$ cat config.mk
export PLATFORM = ihp-sg13g2
export DESIGN_NAME = seq_pattern_tx
export DESIGN_NICKNAME = d
export VERILOG_FILES = /design/src/rtl/seq_pattern_tx.sv
export SDC_FILE = /design/constraint.sdc
export NUM_CORES = 1
export LEC_CHECK = 0
export ABC_CLOCK_PERIOD_IN_PS = 1000
export BUFFER_PORTS_ARGS = -buffer_cell sg13g2_buf_4
export CORE_MARGIN = 20
export CORE_UTILIZATION = 45
export DETAILED_ROUTE_END_ITERATION = 10
export GPL_TIMING_DRIVEN = 0
export PLACE_DENSITY = 0.82
export SETUP_SLACK_MARGIN = 0.02
export SLEW_MARGIN = 30
export SYNTH_ARGS = -nofsm -noshare
export SYNTH_HDL_FRONTEND = slang
export SYNTH_SLANG_ARGS = --single-unit
$ cat constraint.sdc
create_clock -name clk -period 1 [get_ports clk]
set_input_delay 0 -clock clk [delete_from_list [all_inputs] [get_ports clk]]
set_output_delay 0 -clock clk [all_outputs]
set_load 0.005 [all_outputs]
$ cat src/rtl/seq_pattern_tx.sv
// Serial pattern transmitter: latches a WIDTH-bit pattern on start and shifts it
// out MSB-first, repeated a programmable number of times with idle gaps between.
module seq_pattern_tx #(
    parameter int WIDTH = 4,
    parameter int CNT_W = 4,
    parameter int GAP_W = 3
) (
    input  logic             clk,
    input  logic             reset_n,
    // Handshake: start is a request with no ready; it is taken only on an edge
    // where the block is IDLE (busy=0) and abort=0, otherwise it is dropped.
    input  logic             start,
    input  logic             abort,
    input  logic [WIDTH-1:0] pattern_in,
    input  logic [CNT_W-1:0] repeat_cnt,
    input  logic [GAP_W-1:0] gap_len,
    output logic             data_out,
    output logic             data_valid,
    output logic             busy,
    output logic             done,
    output logic [1:0]       dbg_state_o
);

    localparam int IDX_W = $clog2(WIDTH);
    localparam logic [IDX_W-1:0] LAST_IDX = IDX_W'(WIDTH - 1);

    typedef enum logic [1:0] {
        ST_IDLE  = 2'd0,
        ST_SHIFT = 2'd1,
        ST_GAP   = 2'd2,
        ST_DONE  = 2'd3
    } state_t;

    state_t           state_q, state_d;
    logic [WIDTH-1:0] pat_q, pat_d;
    logic [IDX_W-1:0] bit_idx_q, bit_idx_d;
    logic [CNT_W-1:0] reps_q, reps_d;
    logic [GAP_W-1:0] gap_q, gap_d;
    logic [GAP_W-1:0] gcnt_q, gcnt_d;
    logic             data_out_q, data_out_d;
    logic             data_valid_q, data_valid_d;
    logic             busy_q, busy_d;
    logic             done_q, done_d;

    always_comb begin
        state_d   = state_q;
        pat_d     = pat_q;
        bit_idx_d = bit_idx_q;
        reps_d    = reps_q;
        gap_d     = gap_q;
        gcnt_d    = gcnt_q;

        case (state_q)
            ST_IDLE: begin
                if (start && !abort) begin
                    pat_d     = pattern_in;
                    reps_d    = (repeat_cnt == '0) ? CNT_W'(1) : repeat_cnt;
                    gap_d     = gap_len;
                    bit_idx_d = LAST_IDX;
                    state_d   = ST_SHIFT;
                end
            end
            ST_SHIFT: begin
                if (abort) begin
                    state_d = ST_IDLE;
                end else if (bit_idx_q != '0) begin
                    bit_idx_d = bit_idx_q - 1'b1;
                end else if (reps_q > CNT_W'(1)) begin
                    reps_d    = reps_q - 1'b1;
                    bit_idx_d = LAST_IDX;
                    if (gap_q != '0) begin
                        gcnt_d  = gap_q;
                        state_d = ST_GAP;
                    end
                end else begin
                    state_d = ST_DONE;
                end
            end
            ST_GAP: begin
                // Counter holds the number of gap cycles still to spend, including this one.
                if (abort) begin
                    state_d = ST_IDLE;
                end else if (gcnt_q <= GAP_W'(1)) begin
                    gcnt_d  = '0;
                    state_d = ST_SHIFT;
                end else begin
                    gcnt_d = gcnt_q - 1'b1;
                end
            end
            ST_DONE: begin
                state_d = ST_IDLE;
            end
            default: begin
                state_d = ST_IDLE;
            end
        endcase

        // Outputs are registered from the next-state decode so they line up with state_q.
        data_valid_d = (state_d == ST_SHIFT);
        data_out_d   = (state_d == ST_SHIFT) ? pat_d[bit_idx_d] : 1'b0;
        busy_d       = (state_d != ST_IDLE);
        done_d       = (state_d == ST_DONE);
    end

    always_ff @(posedge clk or negedge reset_n) begin
        if (!reset_n) begin
            state_q      <= ST_IDLE;
            pat_q        <= '0;
            bit_idx_q    <= '0;
            reps_q       <= '0;
            gap_q        <= '0;
            gcnt_q       <= '0;
            data_out_q   <= 1'b0;
            data_valid_q <= 1'b0;
            busy_q       <= 1'b0;
            done_q       <= 1'b0;
        end else begin
            state_q      <= state_d;
            pat_q        <= pat_d;
            bit_idx_q    <= bit_idx_d;
            reps_q       <= reps_d;
            gap_q        <= gap_d;
            gcnt_q       <= gcnt_d;
            data_out_q   <= data_out_d;
            data_valid_q <= data_valid_d;
            busy_q       <= busy_d;
            done_q       <= done_d;
        end
    end

    assign data_out    = data_out_q;
    assign data_valid  = data_valid_q;
    assign busy        = busy_q;
    assign done        = done_q;
    assign dbg_state_o = state_q;

endmodule

Yosys cells after proc, flatten, opt, wreduce, memory -nomap -nowiden. Index checks and enable logic that the tools add are counted.

Bits in registers: 22. Bits of input ports: 15. Output and inout port bits: 6.

Add/subtract/negate cells: 3. Magnitude comparators: 3. Equal/unequal tests: 11. Multiplexer cells: 31. Reduce and logical (&&, ||, !) cells: 12.

Operators with widths (number): 4-bit two-way mux (7); 2-bit two-way mux (11); 3-bit two-way mux (6); 2-bit != test (second input constant) (6); 2-bit case mux with 4 select lines (1); 4-bit case mux with 2 select lines (1); 2-bit nonzero test (4); 2-bit == test (second input constant) (3); 3-bit case mux with 2 select lines (1); 6-bit AND reduction (1); 5-bit AND reduction (1); 2-bit by 1-bit == test with 1-bit output (second input constant) (2); 4-bit by 1-bit greater-than comparator with 1-bit output (second input constant) (1); 4-bit logical NOT (1); 2-bit case mux with 2 select lines (1); 4-bit by 1-bit subtractor with 4-bit output (second input constant) (1); 3-bit by 1-bit <= comparator with 1-bit output (second input constant) (1); 2-bit by 3-bit < comparator with 1-bit output (second input constant) (1); 3-bit nonzero test (1); 3-bit by 1-bit subtractor with 3-bit output (second input constant) (1); 1-bit binary-select mux with 2-bit select (1); 2-bit logical NOT (1); 1-bit two-way mux (2); 2-bit AND reduction (1); other kinds (3) (3).

Logic depth before layout (Yosys ltp).
Depth after elaboration: 8. Gate-level depth with buffers: 7.

Least setup slack after synthesis. OpenSTA, ideal clock, no wires.

Kind: register to register. From: reg state_q[1], in the netlist dbg_state_o[1]. To: reg data_out_q, in the netlist data_out. Setup time: 118 ps. Arrival time: 1014 ps. Slack: -132 ps. Stages on the path, launching flop included: 7. Period minus slack after synthesis: 1132 ps. Path through: dfrbpq_1 nand2b_1 buf_2 nor2_1 a221oi_1 mux4_1 and4_1.

Word-level cells in the longest chain between the ends: 7. Elaborated cells on any way between the ends: 18. Classes of those cells: 4 x eq/ne; 13 x mux; 1 x reduce/logical.

Ends and longest elaborated chain: start: declaration (RTL line 34) `state_t state_q, state_d;`; start signal: assignment (RTL line 118) `state_q <= state_d;`; 2-bit two-way mux (RTL line 71) `if (gap_q != '0) begin`; 2-bit two-way mux (RTL line 68) `end else if (reps_q > CNT_W'(1)) begin`; 2-bit two-way mux (RTL line 66) `end else if (bit_idx_q != '0) begin`; 2-bit two-way mux (RTL line 64) `if (abort) begin`; 2-bit case mux with 4 select lines (RTL line 53) `case (state_q)`; 2-bit by 1-bit == test with 1-bit output (RTL line 100) `data_out_d = (state_d == ST_SHIFT) ? pat_d[bit_idx_d] : 1'b0;`; 1-bit two-way mux (*) (RTL line 100); via data_out_d (RTL line 40) `logic data_out_q, data_out_d;`; end signal: assignment (RTL line 124) `data_out_q <= data_out_d;`; end: declaration (RTL line 40).

Mark *: on every way through the listed nets, which the timed path passes. The rest lies on a longest branch. The select of a mux whose other input is x is not followed. A chain may end at the register's enable or synchronous reset.

Final worst setup path.
From: reg bit_idx_q[0]. To: reg data_out_q, in the netlist data_out.

Word-level cells in the longest chain between the ends: 7. Elaborated cells on any way between the ends: 14. Classes of those cells: 1 x add/sub; 1 x eq/ne; 11 x mux; 1 x reduce/logical.

Ends and longest elaborated chain: start: declaration (RTL line 36) `logic [IDX_W-1:0] bit_idx_q, bit_idx_d;`; start signal: assignment (RTL line 120) `bit_idx_q <= bit_idx_d;`; 2-bit by 1-bit subtractor with 2-bit output (tied with other cells) (RTL line 67) `bit_idx_d = bit_idx_q - 1'b1;`; 2-bit two-way mux (RTL line 66); 2-bit two-way mux (RTL line 64); 2-bit case mux with 2 select lines (RTL line 53); 1-bit binary-select mux with 2-bit select (RTL line 100); 1-bit two-way mux (not written as such) (RTL line 100); 1-bit two-way mux (*) (RTL line 100); via data_out_d (RTL line 40).

Marks and branches as above.

==> run_results.csv <==
group,metric,value,unit
global_routing,grt_util_all_layers,5.32,%
sta,finalWorstPathRequiredPeriod,1.12,ns
die,num_io_pins,21,
placed_design,gp_congestion,0.511,
cts,cts_htree_levels,2,
worst_hold_path,worst_hold_path_type,"in2reg",
die,num_rows,16,
worst_hold_path,worst_hold_path.num_cells,3,
placed_design,io_port_bufs,20,
worst_setup_path,cp_slowest_stage_delay,0.23,ns
sta,drv_fanout,0,
worst_setup_path,standard_cell_with_the_maximum_stage_delay_on_the_critical_path,"sg13g2_mux4_1",
sta,max_clock_freq,893,MHz
detailed_routing,drt-initial-drc-count,88,
sta,holdWs,0.00721,ns
cts,cts_made_buffers,5,
logic_synthesis,post_synth_inst_count,108,
global_routing,number_of_global_route_vias_before_repair,970,
cts,clock_tree_from_tritoncts,"done",
logic_synthesis,synth_cell_types,25,
sta,post-route-period-util,112,%
die,initial_utilization,49.4,%
worst_setup_path,critical_path.cell_chain,"buf_1 -> or2_1 -> nor2_2 -> a221oi_1 -> buf_2 -> mux4_1 -> and4_1",
placed_design,place_worst_setup_slack,-0.340,ns
final_layout,drive_gt1_share,28.7,%
final_layout,multi_input_comb_area,849,sq um
outcome,run_status,"complete, but fails checks",
die,tapcell.inserted,0,
die,floorplan_core_area,0.00395,sq mm
worst_setup_path,cp.arrival,1.21,ns
final_layout,antenna-diode-count,0,
worst_setup_path,worst-r2r-cell-count,7,
sta,clock_skew,0.0150,ns
global_routing,number_of_antenna_violations_at_the_first_check_in_global_routing,0,
detailed_routing,count_of_nets_left_with_antenna_violations_after_detail_routing,0,
placed_design,detail_placement_hpwl,2.73,mm
final_layout,fin_cells,171,
outcome,violations,"negative setup slack",
final_layout,area_growth_from_synthesis_to_layout,39.9,%
global_routing,gr-usage-metal3,7.67,%
die,die_w,106,um
worst_setup_path,endpoint_kind,"flip-flop",
global_routing,largest_net_degree_at_the_start_of_global_routing,9,
final_layout,post_layout_nets,186,
logic_synthesis,synth.ff_latch_count,22,
worst_setup_path,cp-start-kind,"flip-flop",
global_routing,grt_util_metal4,0.310,%
cts,clock-root-buffer,"sg13g2_buf_2",
global_routing,globalRouteOverflowTotal,0,
detailed_routing,vias,1031,
power_and_ir_drop,max-vdd-ir-drop,0.0227,V
placed_design,dp_cells,133,
final_layout,sequential_cell_area,0.00109,sq mm
global_routing,grt_most_used_layer,"Metal2",
global_routing,metal2_usage,14.2,%
sta,final-max-slew-violation-count,0,
detailed_routing,wirelength,4.16,mm
sta,endpoints_failing_hold,0,
final_layout,fillerInstances,177,
sta,report.final.setup_viol,7,
logic_synthesis,synthesis.nets,123,
worst_setup_path,critical_path_required,1.09,ns
power_and_ir_drop,leakage,99.2,nW
worst_setup_path,critical_path_class,"reg2reg",
die,chipHeight,106,um
sta,timing.final.ws_setup,-0.120,ns
logic_synthesis,synthesis.area_per_instance,18.0,sq um
sta,slew_headroom,91.0,%
detailed_routing,route.detailed.wl_per_inst,24.3,um
sta,unrepaired_setup_endpoints_after_global_routing,"yes",
detailed_routing,firstDrtPassIters,4,
die,fp.dieArea,0.0112,sq mm
logic_synthesis,seq_area_frac_synth,55.3,%
worst_setup_path,setup.reg_to_reg.worst_slack,-0.12,ns
cts,path_clk_slew,0.08,ns
power_and_ir_drop,power-per-cell-area,1060,mW/mm^2
job,drv_cap,0,
sta,worst_pin_slew,0.226,ns
cts,worst_skew_pair.late_latency,0.21,ns
logic_synthesis,syn-cell-area,0.00195,sq mm
cts,clock_path_buffers,2,
global_routing,grt_first_pass_wirelength,6.21,mm
cts,clock_sink_count,22,
logic_synthesis,synth.yosys.warnings,1,
detailed_routing,via_per_inst,6.03,
worst_setup_path,crit_path_max_fanout,3,
detailed_routing,route.detailed.drc,0,
-- worst max-delay path, delay by kind of cell (launching register included) --
| family | cells | cell delay [ns] |
|---|---|---|
| flip-flops | 1 | 0.21 |
| buffers and inverters | 2 | 0.21 |
| AND/OR/NAND/NOR | 3 | 0.22 |
| AO/OA/AOI/OAI | 1 | 0.14 |
| multiplexers | 1 | 0.23 |
-- synthesized netlist by cell type (all sizes together) --
cell	number	area share, %
a21o	1	0.65
a21oi	5	2.3
a221oi	2	1.5
a22oi	2	1.1
and2	5	2.3
and4	1	0.74
buf	3	1.3
dfrbpq	22	55
inv	6	1.7
mux2	8	7.4
mux4	1	2.0
nand2	4	1.5
nand2b	4	1.9
nand3	2	0.93
nor2	14	5.2
nor2b	3	1.6
nor3	5	2.7
nor4	1	0.56
o21ai	14	6.5
or2	3	1.4
or3	2	1.4
-- timing repair --
action / 4_1_cts / 5_1_grt
endpoints found under the hold margin: 5 / 3
gates resized for setup: 10 / 7
setup buffers: 12 / 12
pin swaps: 3 / 11
setup endpoints to repair: 12 / 11
hold buffers: 5 / 3
-- flip-flops by register name, indices dropped and copies added (netlist names) --
name,flops
busy,1
gap_q,3
bit_idx_q,2
reps_q,4
gcnt_q,3
done,1
pat_q,4
dbg_state_o,2
data_out,1
data_valid,1
-- metal layers --
layer / share of wire, % / wire (um) / vias to the layer above
Metal1: - / - / 520
Metal2: 54 / 2240 / 469
Metal3: 40 / 1650 / 42
Metal4: 6.6 / 275 / 0
Metal5: 0 / 0 / -
-- metrics by stage --
step	utilization, %	TNS (ns)	cell area (sq um)	total power [mW]
floorplan	-	-0.0716	1990	2.18
global placement	57.7	-0.397	2280	2.37
detailed placement	58.6	-1.66	2310	2.42
CTS	64.7	-0.285	2550	2.78
global route	69.0	-0.815	2730	3.04
finish	69.0	-0.303	2730	2.90
-- where the power goes --
group / internal [mW] / switching (mW)
clock network: 0.106 / 0.190
registers: 1.61 / 0.139
logic: 0.460 / 0.392
-- layout by cell type, fill, tap and decap left out --
cell                  count
sg13g2_buf_1             25
sg13g2_buf_4             22
sg13g2_dfrbpq_1          15
sg13g2_o21ai_1           14
sg13g2_nor2_1            10
sg13g2_inv_1              8
sg13g2_mux2_1             8
sg13g2_dlygate4sd3_1      8
sg13g2_dfrbpq_2           7
sg13g2_buf_2              7
sg13g2_and2_1             5
sg13g2_nor2_2             4
sg13g2_a21oi_1            4
sg13g2_or2_1              3
sg13g2_nor3_1             3
sg13g2_nand2b_1           3
sg13g2_nand2_1            3
sg13g2_nor3_2             2
sg13g2_nor2b_1            2
sg13g2_a221oi_1           2
sg13g2_nand3_1            2
sg13g2_a22oi_1            2
sg13g2_buf_8              2
sg13g2_nor2b_2            1
sg13g2_nand2_2            1
sg13g2_a21oi_2            1
sg13g2_nand2b_2           1
sg13g2_a21o_1             1
sg13g2_or3_1              1
sg13g2_or3_2              1
sg13g2_mux4_1             1
sg13g2_and4_1             1
sg13g2_nor4_1             1
-- layout make-up --
type                    instances  share of cell area [%]
multi-input cells              77                    31.2
clock inverters                 2                   0.399
clock buffers                   5                    1.66
repair buffers                 57                    24.2
inverters                       6                    1.20
plain buffers                   2                    1.40
flip-flops and latches         22                    40.0
-- logic make-up after synthesis --
| logic type | Yosys count | synth area share, % |
|---|---|---|
| AOI/OAI and AO/OA | 24 | 12.1 |
| DFF | 22 | 55.3 |
| buffers and inverters | 9 | 2.98 |
| and+or+nand+nor | 44 | 20.2 |
| muxes | 9 | 9.40 |
-- path summary, 6_finish.rpt --
check | start | end
worst max-delay path | bit_idx_q[0] | data_out
worst min-delay path | repeat_cnt[1] | reps_q[1]
worst max register to register | bit_idx_q[0] | data_out
worst min register to register | gcnt_q[2] | gcnt_q[2]
max in group asynchronous | reset_n | data_valid
min in group asynchronous | reset_n | reps_q[3]
No activity file was read; power rests on OpenSTA's default activity.
